**src/rtl/pool2_stream.sv**
```systemverilog
// Streaming 3x3 / stride-2 max-pool over a raster-ordered IN_DIM x IN_DIM plane.
// The datapath folds each window in two steps: a horizontal running max along the row, then a vertical partial max per output column.
module pool2_stream #(
    parameter int DATA_W = 16,
    parameter int IN_DIM = 27,
    parameter int WIN    = 3,
    parameter int STRIDE = 2
) (
    input  logic              clk,
    input  logic              rst_n,
    input  logic              in_valid,
    input  logic [DATA_W-1:0] in_data,
    output logic              in_ready,
    output logic              out_valid,
    output logic [DATA_W-1:0] out_data,
    output logic              out_last,
    input  logic              out_ready
);
    localparam int OUT_DIM = (IN_DIM - WIN) / STRIDE + 1;
    localparam int CW      = $clog2(IN_DIM);
    localparam int OW      = $clog2(OUT_DIM);

    function automatic logic [DATA_W-1:0] umax(input logic [DATA_W-1:0] a, input logic [DATA_W-1:0] b);
        return (a > b) ? a : b;
    endfunction

    logic [CW-1:0]                    row_q, row_d, col_q, col_d;
    logic [DATA_W-1:0]                hmax_q, hmax_d;
    logic [OUT_DIM-1:0][DATA_W-1:0]   acc_q, acc_d;
    logic [DATA_W-1:0]                out_q, out_d;
    logic                             vld_q, vld_d, last_q, last_d;
    logic                             accept;
    logic [DATA_W-1:0]                hv;
    logic [OW-1:0]                    widx;

    assign in_ready  = !vld_q || out_ready;
    assign accept    = in_valid && in_ready;
    assign out_valid = vld_q;
    assign out_data  = out_q;
    assign out_last  = last_q;

    // hv: full 3-wide horizontal max, meaningful when the current pixel closes a window (even col >= 2)
    assign hv   = umax(hmax_q, in_data);
    assign widx = OW'(col_q >> 1) - OW'(1);

    always_comb begin
        row_d  = row_q;
        col_d  = col_q;
        hmax_d = hmax_q;
        acc_d  = acc_q;
        out_d  = out_q;
        vld_d  = vld_q;
        last_d = last_q;
        if (vld_q && out_ready) begin
            vld_d  = 1'b0;
            last_d = 1'b0;
        end
        if (accept) begin
            if (col_q == CW'(IN_DIM - 1)) begin
                col_d = '0;
                row_d = (row_q == CW'(IN_DIM - 1)) ? '0 : row_q + CW'(1);
            end else begin
                col_d = col_q + CW'(1);
            end

            if (col_q == '0) begin
                hmax_d = in_data;
            end else if (col_q[0]) begin
                hmax_d = hv;
            end else begin
                // Shared even column: closes window widx and opens the next one
                hmax_d = in_data;
                if (row_q == '0) begin
                    acc_d[widx] = hv;
                end else if (row_q[0]) begin
                    acc_d[widx] = umax(acc_q[widx], hv);
                end else begin
                    // Shared even row: emit the finished window, seed the next window row
                    acc_d[widx] = hv;
                    out_d       = umax(acc_q[widx], hv);
                    vld_d       = 1'b1;
                    last_d      = (row_q == CW'(IN_DIM - 1)) && (col_q == CW'(IN_DIM - 1));
                end
            end
        end
    end

    always_ff @(posedge clk or negedge rst_n) begin
        if (!rst_n) begin
            row_q  <= '0;
            col_q  <= '0;
            hmax_q <= '0;
            acc_q  <= '0;
            out_q  <= '0;
            vld_q  <= 1'b0;
            last_q <= 1'b0;
        end else begin
            row_q  <= row_d;
            col_q  <= col_d;
            hmax_q <= hmax_d;
            acc_q  <= acc_d;
            out_q  <= out_d;
            vld_q  <= vld_d;
            last_q <= last_d;
        end
    end
endmodule

```
**config.mk**
```make
export PLATFORM = asap7
export DESIGN_NAME = pool2_stream
export DESIGN_NICKNAME = d
export VERILOG_FILES = /design/src/rtl/pool2_stream.sv
export SDC_FILE = /design/constraint.sdc
export NUM_CORES = 1
export LEC_CHECK = 0
export BUFFER_PORTS_ARGS = -buffer_cell BUFx2_ASAP7_75t_R
export CORE_MARGIN = 2.5
export CORE_UTILIZATION = 60
export CORNER = BC
export CTS_BUF_LIST = BUFx4_ASAP7_75t_R
export CTS_CLUSTER_SIZE = 25
export DETAILED_ROUTE_END_ITERATION = 6
export PLACE_DENSITY = 0.91
export REMOVE_ABC_BUFFERS = 1
export SETUP_SLACK_MARGIN = 2.0
export SKIP_LAST_GASP = 1
export SYNTH_ARGS = -nofsm -noshare
export SYNTH_HDL_FRONTEND = slang
export SYNTH_SLANG_ARGS = --single-unit
```
**constraint.sdc**
```tcl
# times in ps, capacitances in fF
create_clock -name clk -period 1007 [get_ports clk]
set_clock_uncertainty 10 [all_clocks]
set_input_delay 100.7 -clock clk [delete_from_list [all_inputs] [get_ports clk]]
set_output_delay 100.7 -clock clk [all_outputs]
set_load 5 [all_outputs]
```
# [Word-level counts from Yosys, hierarchy flattened]
# Cells that the tools add are included.
[classes] n_addsub=3 mul=0 div_mod_pow=0 order_cmp=4 n_eq_ne=2 n_shift=0 mux=26 n_bitwise=4 reduce_logical=11
[op_table] op="bitwise mux 208 bit" n=2
[op_table] op="2-to-1 mux 208 bit" n=2
[op_table] op="2-to-1 mux 16 bit" n=6
[op_table] op="binary-select mux 16 bit (select 4 bit)" n=1
[op_table] op="demux 16 bit (select 4 bit)" n=1
[op_table] op="> comparator 16 bit" n=2
[op_table] op="2-to-1 mux 1 bit" n=12
[op_table] op="adder 5 x 1 -> 5 bit (second input constant)" n=2
[op_table] op="equality test 5 bit (second input constant)" n=2
[op_table] op="zero test 5 bit" n=2
[op_table] op="2-to-1 mux 5 bit" n=2
[op_table] op="less-than comparator 4 x 5 -> 1 bit (second input constant)" n=1
[op_table] op="AND reduction 5 bit" n=1
[op_table] op="greater-or-equal comparator 4 x 1 -> 1 bit (second input constant)" n=1
[op_table] op="logical AND 1 bit" n=4
[op_table] op="NOT 1 bit" n=4
[op_table] op="subtractor 4 x 1 -> 4 bit (second input constant)" n=1
[op_table] op="AND reduction 3 bit" n=1
[op_table] op="AND reduction 2 bit" n=1
[op_table] op="zero test 1 bit" n=1
[op_table] op="logical OR 1 bit" n=1
[word_totals] regBits=252 latch_bits=0 ramBits=0 rom_bits=0 in_bits=20 mem_count=0

# [Longest topological paths before layout]
# Gate-level depths: netlist of run 1.
[logic_depth] depth_word=8 depth_mapped=18 mapped_depth_nobuf=12

# [Worst setup path before layout of run 1]
# OpenSTA, ideal clock, no wires.
[synth_path] path_type="input to register" startpoint="input port in_data[9]" endpoint="register acc_q[195] in the netlist's numbering" arrival_ps=476.8 required_ps=982.3 slack_ps=505.5 path_stages=17 path_buffers=5 path_cell_list="BUFx2 -> OA22x2 -> OR4x1 -> AO21x1 -> NAND2x1 -> BUFx2 -> AO21x1 -> AO21x1 -> XNOR2x2 -> OR5x1 -> NOR3x1 -> AOI211x1 -> BUFx6f -> BUFx12f -> OAI21x1 -> BUFx6f -> AO31x2"
[synth_via] elab_chain_cells=7
[synth_lines] element="from (decl)" line="12" rtl="input logic [DATA_W-1:0] in_data,"
[synth_lines] element="> comparator 16 bit" line="24" rtl="return (a > b) ? a : b;"
[synth_lines] element="2-to-1 mux 16 bit *" line="24"
[synth_lines] element="> comparator 16 bit" line="24"
[synth_lines] element="2-to-1 mux 16 bit" line="24"
[synth_lines] element="bitwise mux 208 bit" line="76" rtl="acc_d[widx] = umax(acc_q[widx], hv);"
[synth_lines] element="2-to-1 mux 208 bit" line="75" rtl="end else if (row_q[0]) begin"
[synth_lines] element="2-to-1 mux 208 bit *" line="73" rtl="if (row_q == '0) begin"
[synth_lines] element="to (signal assigned)" line="93" rtl="acc_q <= '0;"
[synth_lines] element="to (signal assigned)" line="101" rtl="acc_q <= acc_d;"
[synth_lines] element="to (decl)" line="29" rtl="logic [OUT_DIM-1:0][DATA_W-1:0] acc_q, acc_d;"
# Mark *: on every way between the ends. The rest lies on a longest branch, timed or not.
# A chain may end at the register's enable or synchronous reset.

# [Final worst setup path of run 1]
[layout_path] startpoint="register col_q[2]" endpoint="register acc_q[153] in the netlist's numbering"
[layout_via] elab_chain_cells=8
[layout_lines] element="from (decl)" line="27" rtl="logic [CW-1:0] row_q, row_d, col_q, col_d;"
[layout_lines] element="from (signal assigned)" line="99" rtl="col_q <= col_d;"
[layout_lines] element="subtractor 4 x 1 -> 4 bit" line="44" rtl="assign widx = OW'(col_q >> 1) - OW'(1);"
[layout_lines] element="binary-select mux 16 bit (select 4 bit), or another cell as far along" line="76"
[layout_lines] element="2-to-1 mux 16 bit (not written as such) or logical AND 1 bit (tied branches)" line="76, 74, 79"
[layout_lines] element="> comparator 16 bit or 2-to-1 mux 16 bit (tied branches)"
[layout_lines] element="2-to-1 mux 16 bit or demux 16 bit (select 4 bit) (tied branches)"
[layout_lines] element="bitwise mux 208 bit, on equally long branches" line="76, 74, 79"
[layout_lines] element="2-to-1 mux 208 bit" line="75"
[layout_lines] element="2-to-1 mux 208 bit" line="73"
# Several ways; a longest one is shown, not always the timed one. The select of a mux whose other input is x is not followed.

==> out/results.ini, run 1 <==
[power_and_ir_drop]
ir_worst_vdd_uv = 4140
p_switching_mw = 1.29
power_frac_seq = 0.303
power_density_nw_per_um2 = 11100
pwr-share-clk = 0.097
cell_internal_pwr_mw = 1.62
swShare = 0.443
p_comb_frac = 0.600
total_leakage_power_nw = 117

[sta]
layout_worst_path_cycle_share = 0.703
maxSlewViolCount = 30
layout_min_cycle_time_ps = 708
relSlewSlack = -0.0879
max_freq_mhz = 1410
fin_ws_ps = 299
finalSetupViolations = 0
hold_violations = 0
grt_setup_unrepaired = false
tightestPinTransition_ps = 348

[global_routing]
overflow = 0
grt.total_usage = 0.101
grt_max_degree = 127
use_m3 = 0.205
grtUsagem4 = 0.0259
busiest_layer = M2
grt_pass1_vias = 15000
grt_first_pass_wirelength_um = 8420
grt_util_m2 = 0.239

[placement]
hpwl_um = 3560
place_ws_ps = 335
place_inst = 1904
finalWeightedCongestion = 0.610
io_buffer_count = 38

[drt]
via_per_inst = 8.53
wl_per_cell_um = 2.83
wl_m2_um = 1680
routed-wl-m3_um = 2710
postRouteAntennaNets = 0
dr.pass1.iters = 4
via_count = 16800
drc = 0
wl_m4_um = 995
drtIter0Drc = 520
routed_wl_um = 5590

[final_layout]
utilization = 0.644
num_antenna_cells = 0
drive_gt1_frac = 0.307
areaGrowthSynthToFinish_pct = 5.16
num-fill-cells = 1704
fin_nets = 1821
final_cells = 1974

[yosys]
ys.flop_type = DFFASRHQNx1
ys_types = 43
yosysTopAreaCellShare = 0.385
yosysTopAreaCell = DFFASRHQNx1
yosysWarnings = 1
synth_area_um2 = 248
synth-async-reset-ratio = 1.00
synth_most_common_cell = DFFASRHQNx1
ys_seq_area_frac = 0.385
ys_ff_latch = 252
synth_area_per_cell_um2 = 0.154
yosys-top-cells-count = DFFASRHQNx1, NOR2x1, AO31x2
postSynthCellCount = 1609
synth.area.top_cells = DFFASRHQNx1, AO31x2, NOR2x1

[outcome]
outcome = finished with violations
violations = max-slew violations

[run]
max-cap-violations = 0

[die]
core_um2 = 406
pin_count = 39
dieArea_um2 = 642
die_height_um = 25.3
rows = 74
start_util = 0.612
die_w_um = 25.3

[setup_path]
path_buf_inv = 2
crit_required_ps = 1054
setup.worst_path.end_class = flop
path_max_fanout = 96
crit_slowest_cell = DFFASRHQNx1
crit_arrival_ps = 755
path_cells = BUFx6f, OA211x2, OR3x1, AOI21x1, NOR2x1, AO221x1, OA211x2, OA22x2, AOI21x1, AOI211x1, BUFx3, OAI21x1, AO31x2
path_delay_family = compound AO/OA/AOI/OAI gates
start_kind = flop
cpPeakStageDelay_ps = 107
worst-setup-path-type = flop to flop

[clocking]
htreeDepth = 2
tritoncts = done
hold_buffers = 0
numCtsBuffers = 43
cts_setup_buffers = 0
path_clk_slew_ps = 14
cts_sinks = 252
insertion_delay_ps = 74
cts_buffer_depth = 3
root_buffer = BUFx4
ctsResizeCount = 0

[min_path]
hp-class = primary input to flop

cell families after synthesis:
logic type	synth area share
compound gates	0.319
fa+ha+maj	0.00264
buf+inv	0.0820
xor+xnor	0.0210
flops	0.385
simple gates	0.190
other cells	0.000176
registers in the layout (all words and copies together), names as in the netlist:
register and count:
acc_q 208, col_q 5, hmax_q 16, out_data 16, out_last 1, out_valid 1, row_q 5
cell type report:
cell class | count | area [µm²] | area share
multi-input combinational | 1044 | 132 | 0.507
sequential | 252 | 95.5 | 0.366
tie | 252 | 11.0 | 0.0422
inverter | 150 | 6.56 | 0.0251
clock buffer | 59 | 6.02 | 0.0231
timing repair buffer | 58 | 4.62 | 0.0177
tap | 148 | 4.32 | 0.0165
clock inverter | 11 | 0.656 | 0.00251
stage by stage:
stage	power [mW]	area (µm²)	hold slack [ps]	TNS, ps
after global placement	2.55	254	35.6	0
final	2.90	261	35.6	0
after floorplan	2.41	245	33.5	-14908
after global routing	2.97	261	32.3	0
after CTS	2.87	261	34.0	0
after detailed placement	2.59	254	35.1	0
power groups by stage:
stage	sequential [mW]	clock, mW	combinational, mW
floorplan	0.891	0	1.52
global placement	0.876	0	1.68
detailed placement	0.879	0	1.71
CTS	0.874	0.280	1.72
global route	0.887	0.294	1.79
finish	0.879	0.282	1.74
metal layers:
metal,vias up,share of wire
M7,-,0.00018
M6,4,0.00089
M5,10,0.036
M4,184,0.18
M3,1742,0.48
M2,9202,0.30
M1,5700,-
cell usage in the layout, fill, tap and decap left out, types with 36 or more instances in the layout:
| cell | count |
|---|---|
| DFFASRHQNx1 | 252 |
| TIEHIx1 | 252 |
| NOR2x1 | 226 |
| AO31x2 | 197 |
| INVx1 | 150 |
| NAND2x1 | 103 |
| OA211x2 | 84 |
| OR3x1 | 65 |
| BUFx4 | 59 |
| AO21x1 | 52 |
| OA21x2 | 39 |
| BUFx2 | 37 |
| AND2x2 | 36 |
worst paths after layout:
check	startpoint	endpoint	slack [ps]	depth (start not counted)
setup / recovery	col_q[2]$_DFFE_PN0P_	acc_q[153]$_DFFE_PN0P_	299	13
hold reg to reg	out_data[10]$_DFFE_PN0P_	out_data[10]$_DFFE_PN0P_	36	1
min in group asynchronous	rst_n	acc_q[1]$_DFFE_PN0P_	40	1
max in group asynchronous	rst_n	acc_q[207]$_DFFE_PN0P_	792	2
hold / removal	in_data[2]	hmax_q[2]$_DFFE_PN0P_	36	2
setup reg to reg	col_q[2]$_DFFE_PN0P_	acc_q[153]$_DFFE_PN0P_	299	13
(Power assumes the default switching activity.)
==> run 2: changes to the inputs <==
==> constraint.sdc (replaced) <==
# times in ps, capacitances in fF
create_clock -name clk -period 730 [get_ports clk]
set_clock_uncertainty 10 [all_clocks]
set_input_delay 73 -clock clk [delete_from_list [all_inputs] [get_ports clk]]
set_output_delay 73 -clock clk [all_outputs]
set_load 5 [all_outputs]
==> out/results.ini, run 2 (synthesized netlist as in run 1, its figures left out) <==
[setup_path]
crit_slowest_cell = OR3x1  ; was DFFASRHQNx1
path_max_fanout = 30  ; was 96
r2r-end = acc_q[150]$_DFFE_PN0P_  ; was acc_q[153]$_DFFE_PN0P_
start_kind = flop  ; unchanged
r2r_start = hmax_q[14]$_DFFE_PN0P_  ; was col_q[2]$_DFFE_PN0P_
crit_required_ps = 779  ; was 1054 ps
cpPeakStageDelay_ps = 64  ; was 107 ps
crit_arrival_ps = 634  ; was 755 ps
regToRegSetupSlack_ps = 145  ; was 299 ps
setup.worst_path.end_class = flop  ; unchanged
path_cells = XNOR2x1, OR5x1, AO21x1, NAND2x1, NOR2x2, AO21x1, AO221x1, OR4x1, OR3x1, AOI221x1, BUFx3, OR3x1, AO31x2  ; was BUFx6f, OA211x2, OR3x1, AOI21x1, NOR2x1, AO221x1, OA211x2, OA22x2, AOI21x1, AOI211x1, BUFx3, OAI21x1, AO31x2
worstSetupEndpoint = acc_q[150]$_DFFE_PN0P_  ; was acc_q[153]$_DFFE_PN0P_
startpoint = hmax_q[14]$_DFFE_PN0P_  ; was col_q[2]$_DFFE_PN0P_
reg2reg_depth = 13  ; unchanged
worst-setup-path-type = flop to flop  ; unchanged

[global_routing]
grt_pass1_vias = 15000  ; about the same
grt_max_degree = 98  ; was 127
grt.total_usage = 0.0991  ; was 0.101
overflow = 0  ; unchanged
grt_first_pass_wirelength_um = 8260  ; was 8420 µm

[sta]
tightestPinTransition_ps = 297  ; was 348 ps
max_freq_mhz = 1710  ; was 1410 MHz
grt_setup_unrepaired = false  ; unchanged
relSlewSlack = 0.0725  ; was -0.0879
finalSetupViolations = 0  ; unchanged
hold_violations = 0  ; unchanged
layout_min_cycle_time_ps = 585  ; was 708 ps
layout_worst_path_cycle_share = 0.802  ; was 0.703
maxSlewViolCount = 0  ; was 30
fin_ws_ps = 145  ; was 299 ps
hold_ws_ps = 2.94  ; was 35.6 ps

[placement]
place_ws_ps = 144  ; was 335 ps
io_buffer_count = 38  ; unchanged
place_inst = 1908  ; was 1,904
finalWeightedCongestion = 0.603  ; was 0.610
hpwl_um = 3530  ; was 3560 µm

[min_path]
hp-class = primary input to async pin  ; was primary input to flop

[drt]
routed_wl_um = 5430  ; was 5590 µm
dr.pass1.iters = 4  ; unchanged
via_count = 16600  ; was 16,800
postRouteAntennaNets = 0  ; unchanged
wl_per_cell_um = 2.74  ; was 2.83 µm
drc = 0  ; unchanged
via_per_inst = 8.40  ; was 8.53
drtIter0Drc = 497  ; was 520

[final_layout]
areaGrowthSynthToFinish_pct = 5.38  ; was 5.16%
drive_gt1_frac = 0.309  ; was 0.307
top_register = acc_q  ; unchanged
num-fill-cells = 1722  ; was 1,704
final_cells = 1980  ; was 1,974
largest_reg_flops = 208  ; unchanged
layout_common_cells = DFFASRHQNx1, TIEHIx1, NOR2x1, AO31x2, INVx1  ; unchanged
fin_nets = 1827  ; was 1,821
num_antenna_cells = 0  ; unchanged

[power_and_ir_drop]
ir_worst_vdd_uv = 5880  ; was 4140 µV
pwr-share-clk = 0.097  ; about the same
power_frac_seq = 0.302  ; was 0.303
p_switching_mw = 1.77  ; was 1.29 mW
total_leakage_power_nw = 118  ; was 117 nW
power_density_nw_per_um2 = 15200  ; was 11,100 nW/µm²
swShare = 0.444  ; was 0.443
cell_internal_pwr_mw = 2.22  ; was 1.62 mW
p_comb_frac = 0.601  ; was 0.600

[clocking]
cts_buffer_depth = 3  ; unchanged
path_clk_slew_ps = 14  ; about the same
root_buffer = BUFx4  ; unchanged
cts_sinks = 252  ; unchanged
numCtsBuffers = 44  ; was 43
insertion_delay_ps = 75  ; was 74 ps
htreeDepth = 2  ; unchanged
ctsResizeCount = 0  ; unchanged
tritoncts = done  ; unchanged

[die]
pin_count = 39  ; unchanged
die_w_um = 25.3  ; unchanged
core_um2 = 406  ; unchanged
die_height_um = 25.3  ; unchanged
dieArea_um2 = 642  ; unchanged
rows = 74  ; unchanged
start_util = 0.612  ; unchanged

[outcome]
outcome = complete, no violations  ; was finished with violations

[run]
max-cap-violations = 0  ; unchanged

-- run 2: timing repair --
| action | CTS | global route |
|---|---|---|
| hold buffers | 0 | 1 |
| endpoints found under the hold margin | 0 | 2 |
| setup buffers | 0 | 0 |
-- run 2: metal layers --
layer	vias to the layer above	GRT usage	wire length, µm
M1	5710	-	-
M3	1631	0.197	2620
M4	163	0.0253	956
M5	7	0.0279	189
M7	-	0	5
M2	9114	0.234	1660
M6	5	0	1
-- run 2: power by group through the flow --
stage	logic (mW)	clock network (mW)	registers, mW
floorplan	2.10	0	1.23
global route	2.47	0.404	1.21
global placement	2.32	0	1.20
CTS	2.37	0.385	1.20
detailed placement	2.36	0	1.20
finish	2.40	0.387	1.20
-- run 2: worst max-delay path, delay by kind of cell (launching register included) --
kind	cells	cell delay [ps]
DFF	1	63
buffers and inverters	1	38
xor gates and xnor gates	1	25
and+or+nand+nor	6	264
AOI/OAI and AO/OA	5	145
-- run 2: how the worst min path moves through the flow --
| stage | cells past startpoint | end | start |
|---|---|---|---|
| after floorplan | 1 | out_data[12]$_DFFE_PN0P_ | out_data[12]$_DFFE_PN0P_ |
| after detailed placement | 1 | out_data[3]$_DFFE_PN0P_ | out_data[3]$_DFFE_PN0P_ |
| final | 2 | acc_q[97]$_DFFE_PN0P_ | rst_n |
| after CTS | 2 | hmax_q[2]$_DFFE_PN0P_ | in_data[2] |
| after global placement | 1 | out_data[4]$_DFFE_PN0P_ | out_data[4]$_DFFE_PN0P_ |
| after global routing | 2 | hmax_q[2]$_DFFE_PN0P_ | in_data[2] |
-- run 2: metrics by stage --
step	TNS, ps	total power, mW	utilization	cell area [µm²]
4_1_cts	0	3.95	0.645	262
2_1_floorplan	-73002	3.33	-	245
3_5_place_dp	0	3.56	0.628	255
3_3_place_gp	0	3.52	0.628	255
6_report	0	3.99	0.645	262
5_1_grt	0	4.09	0.645	262
-- run 2: layout make-up --
type / count / area, µm² / share of cell area
clock buffer: 57 / 5.82 / 0.0222
inverter: 150 / 6.56 / 0.0251
tap: 148 / 4.32 / 0.0165
timing repair buffer: 63 / 5.22 / 0.0199
sequential: 252 / 95.5 / 0.365
multi-input combinational: 1044 / 132 / 0.506
tie: 252 / 11.0 / 0.0421
clock inverter: 14 / 0.831 / 0.00318
==> run 3: changes to the inputs <==
==> constraint.sdc (replaced) <==
# times in ps, capacitances in fF
create_clock -name clk -period 578 [get_ports clk]
set_clock_uncertainty 10 [all_clocks]
set_input_delay 57.8 -clock clk [delete_from_list [all_inputs] [get_ports clk]]
set_output_delay 57.8 -clock clk [all_outputs]
set_load 5 [all_outputs]
==> out/results.ini, run 3 (synthesized netlist as in run 1, its figures left out) <==
[outcome]
outcome = complete, no violations  ; unchanged

[power_and_ir_drop]
swShare = 0.442  ; was 0.444
pwr-share-clk = 0.100  ; was 0.097
power_frac_seq = 0.297  ; was 0.302
cell_internal_pwr_mw = 2.85  ; was 2.22 mW
p_switching_mw = 2.26  ; was 1.77 mW
power_density_nw_per_um2 = 19300  ; was 15,200 nW/µm²
total_leakage_power_nw = 121  ; was 118 nW
p_comb_frac = 0.602  ; was 0.601
ir_worst_vdd_uv = 7030  ; was 5880 µV

[sta]
layout_worst_path_cycle_share = 0.949  ; was 0.802
finalSetupViolations = 0  ; unchanged
maxSlewViolCount = 0  ; unchanged
grt_setup_unrepaired = false  ; unchanged
hold_violations = 0  ; unchanged
tightestPinTransition_ps = 309  ; was 297 ps
finalSetupTns_ps = 0  ; unchanged
relSlewSlack = 0.0337  ; was 0.0725
max_freq_mhz = 1820  ; was 1710 MHz
layout_min_cycle_time_ps = 549  ; was 585 ps

[clocking]
cts_buffer_depth = 3  ; unchanged
numCtsBuffers = 43  ; was 44
ctsResizeCount = 0  ; unchanged
cts_setup_buffers = 0  ; unchanged
root_buffer = BUFx4  ; unchanged
cts_sinks = 252  ; unchanged
path_clk_slew_ps = 15  ; was 14 ps
tritoncts = done  ; unchanged
htreeDepth = 2  ; unchanged
insertion_delay_ps = 74  ; was 75 ps

[setup_path]
start_kind = flop  ; unchanged
path_max_fanout = 34  ; was 30
crit_required_ps = 626  ; was 779 ps
path_cells = BUFx3, INVx1, BUFx3, OA211x2, OR4x1, OA211x2, AO221x1, AO221x1, AO222x2, OR3x1, OR3x1, AOI221x1, BUFx3, OR3x1, AO31x2  ; was XNOR2x1, OR5x1, AO21x1, NAND2x1, NOR2x2, AO21x1, AO221x1, OR4x1, OR3x1, AOI221x1, BUFx3, OR3x1, AO31x2
worst-setup-path-type = flop to flop  ; unchanged
crit_arrival_ps = 597  ; was 634 ps
setup.worst_path.end_class = flop  ; unchanged
crit_slowest_cell = OR3x1  ; unchanged
cpPeakStageDelay_ps = 63  ; was 64 ps

[global_routing]
grt_pass1_vias = 15000  ; about the same
grt.total_usage = 0.103  ; was 0.0991
grt_max_degree = 94  ; was 98
overflow = 0  ; unchanged
grt_first_pass_wirelength_um = 8510  ; was 8260 µm

[drt]
dr.pass1.iters = 5  ; was 4
via_count = 17000  ; was 16,600
via_per_inst = 8.43  ; was 8.40
drc = 0  ; unchanged
wl_per_cell_um = 2.81  ; was 2.74 µm
routed_wl_um = 5670  ; was 5430 µm
drtIter0Drc = 484  ; was 497
postRouteAntennaNets = 0  ; unchanged

[final_layout]
num-fill-cells = 1682  ; was 1,722
multi_input_area_um2 = 132  ; unchanged
fin_nets = 1860  ; was 1,827
drive_gt1_frac = 0.323  ; was 0.309
areaGrowthSynthToFinish_pct = 6.73  ; was 5.38%
num_antenna_cells = 0  ; unchanged
register_area_um2 = 95.5  ; unchanged
top_register = acc_q  ; unchanged
final_cells = 2017  ; was 1,980
layout_common_cells = DFFASRHQNx1, TIEHIx1, NOR2x1, AO31x2, INVx1  ; unchanged
largest_reg_flops = 208  ; unchanged

[die]
die_height_um = 25.3  ; unchanged
rows = 74  ; unchanged
pin_count = 39  ; unchanged
die_w_um = 25.3  ; unchanged
dieArea_um2 = 642  ; unchanged
start_util = 0.612  ; unchanged
core_um2 = 406  ; unchanged

[min_path]
hp-class = primary input to flop  ; was primary input to async pin

[placement]
io_buffer_count = 38  ; unchanged
finalWeightedCongestion = 0.628  ; was 0.603
place_inst = 1922  ; was 1,908
hpwl_um = 3740  ; was 3530 µm

[run]
max-cap-violations = 0  ; unchanged

==> run 3: cell count changes in the layout (fill, tap and decap cells not counted) <==
cell,change
BUFx2,+20
BUFx3,+11
BUFx4,+7
BUFx6f,+3
INVx2,-4
INVx3,-1
INVx4,+1
==> run 3: final timing paths <==
kind | startpoint | to | slack, ps | cells past startpoint
worst max register to register | col_q[1]$_DFFE_PN0P_ | acc_q[198]$_DFFE_PN0P_ | 29 | 15
worst max-delay path | col_q[1]$_DFFE_PN0P_ | acc_q[198]$_DFFE_PN0P_ | 29 | 15
min in group asynchronous | rst_n | acc_q[65]$_DFFE_PN0P_ | 7 | 3
worst min-delay path | in_data[0] | hmax_q[0]$_DFFE_PN0P_ | 4 | 3
max in group asynchronous | rst_n | acc_q[15]$_DFFE_PN0P_ | 413 | 4
worst min register to register | out_data[10]$_DFFE_PN0P_ | out_data[10]$_DFFE_PN0P_ | 37 | 1
==> run 3: critical path, delay by kind of cell, from the launching register on <==
kind / cells / cell delay, ps
buffers and inverters: 4 / 106
DFF: 1 / 56
AOI/OAI and AO/OA: 7 / 200
and+or+nand+nor: 4 / 141
==> run 3: timing repair <==
item | in CTS | in global routing
setup endpoints to repair | 0 | 0
hold buffers | 19 | 2
hold endpoints to repair | 40 | 3
==> run 3: power by group through the flow <==
stage          clock, mW  combinational [mW]  sequential, mW
2_1_floorplan          0                2.65            1.55
3_3_place_gp           0                2.97            1.52
3_5_place_dp           0                3.02            1.52
4_1_cts            0.510                3.03            1.51
5_1_grt            0.534                3.16            1.53
6_report           0.513                3.08            1.52
==> run 3: area by class of cell <==
cell class	count	share of cell area
clock buffers	64	0.0246
multi-input cells	1044	0.500
clock inverters	10	0.00231
flip-flops and latches	252	0.360
tie cells	252	0.0416
repair buffers	97	0.0305
well taps	148	0.0163
inverters	150	0.0248
==> run 3: metrics by stage <==
step | setup WS (ps) | utilization | total power, mW | cell area, µm² | hold WS (ps)
3_5_place_dp | 46.4 | 0.632 | 4.54 | 256 | 34.9
4_1_cts | 41.3 | 0.653 | 5.05 | 265 | 0.0662
5_1_grt | 27.8 | 0.653 | 5.23 | 265 | 0.0299
6_report | 29.3 | 0.653 | 5.12 | 265 | 4.17
3_3_place_gp | 50.4 | 0.632 | 4.48 | 256 | 36.0
2_1_floorplan | -512 | - | 4.20 | 245 | 30.9
==> run 3: per-layer routing <==
layer	up-vias	track usage	wire length, µm
M1	5782	-	-
M4	161	0.0320	1030
M2	9301	0.238	1700
M7	-	0	0
M3	1761	0.207	2760
M5	4	0.0256	174
M6	0	0	2
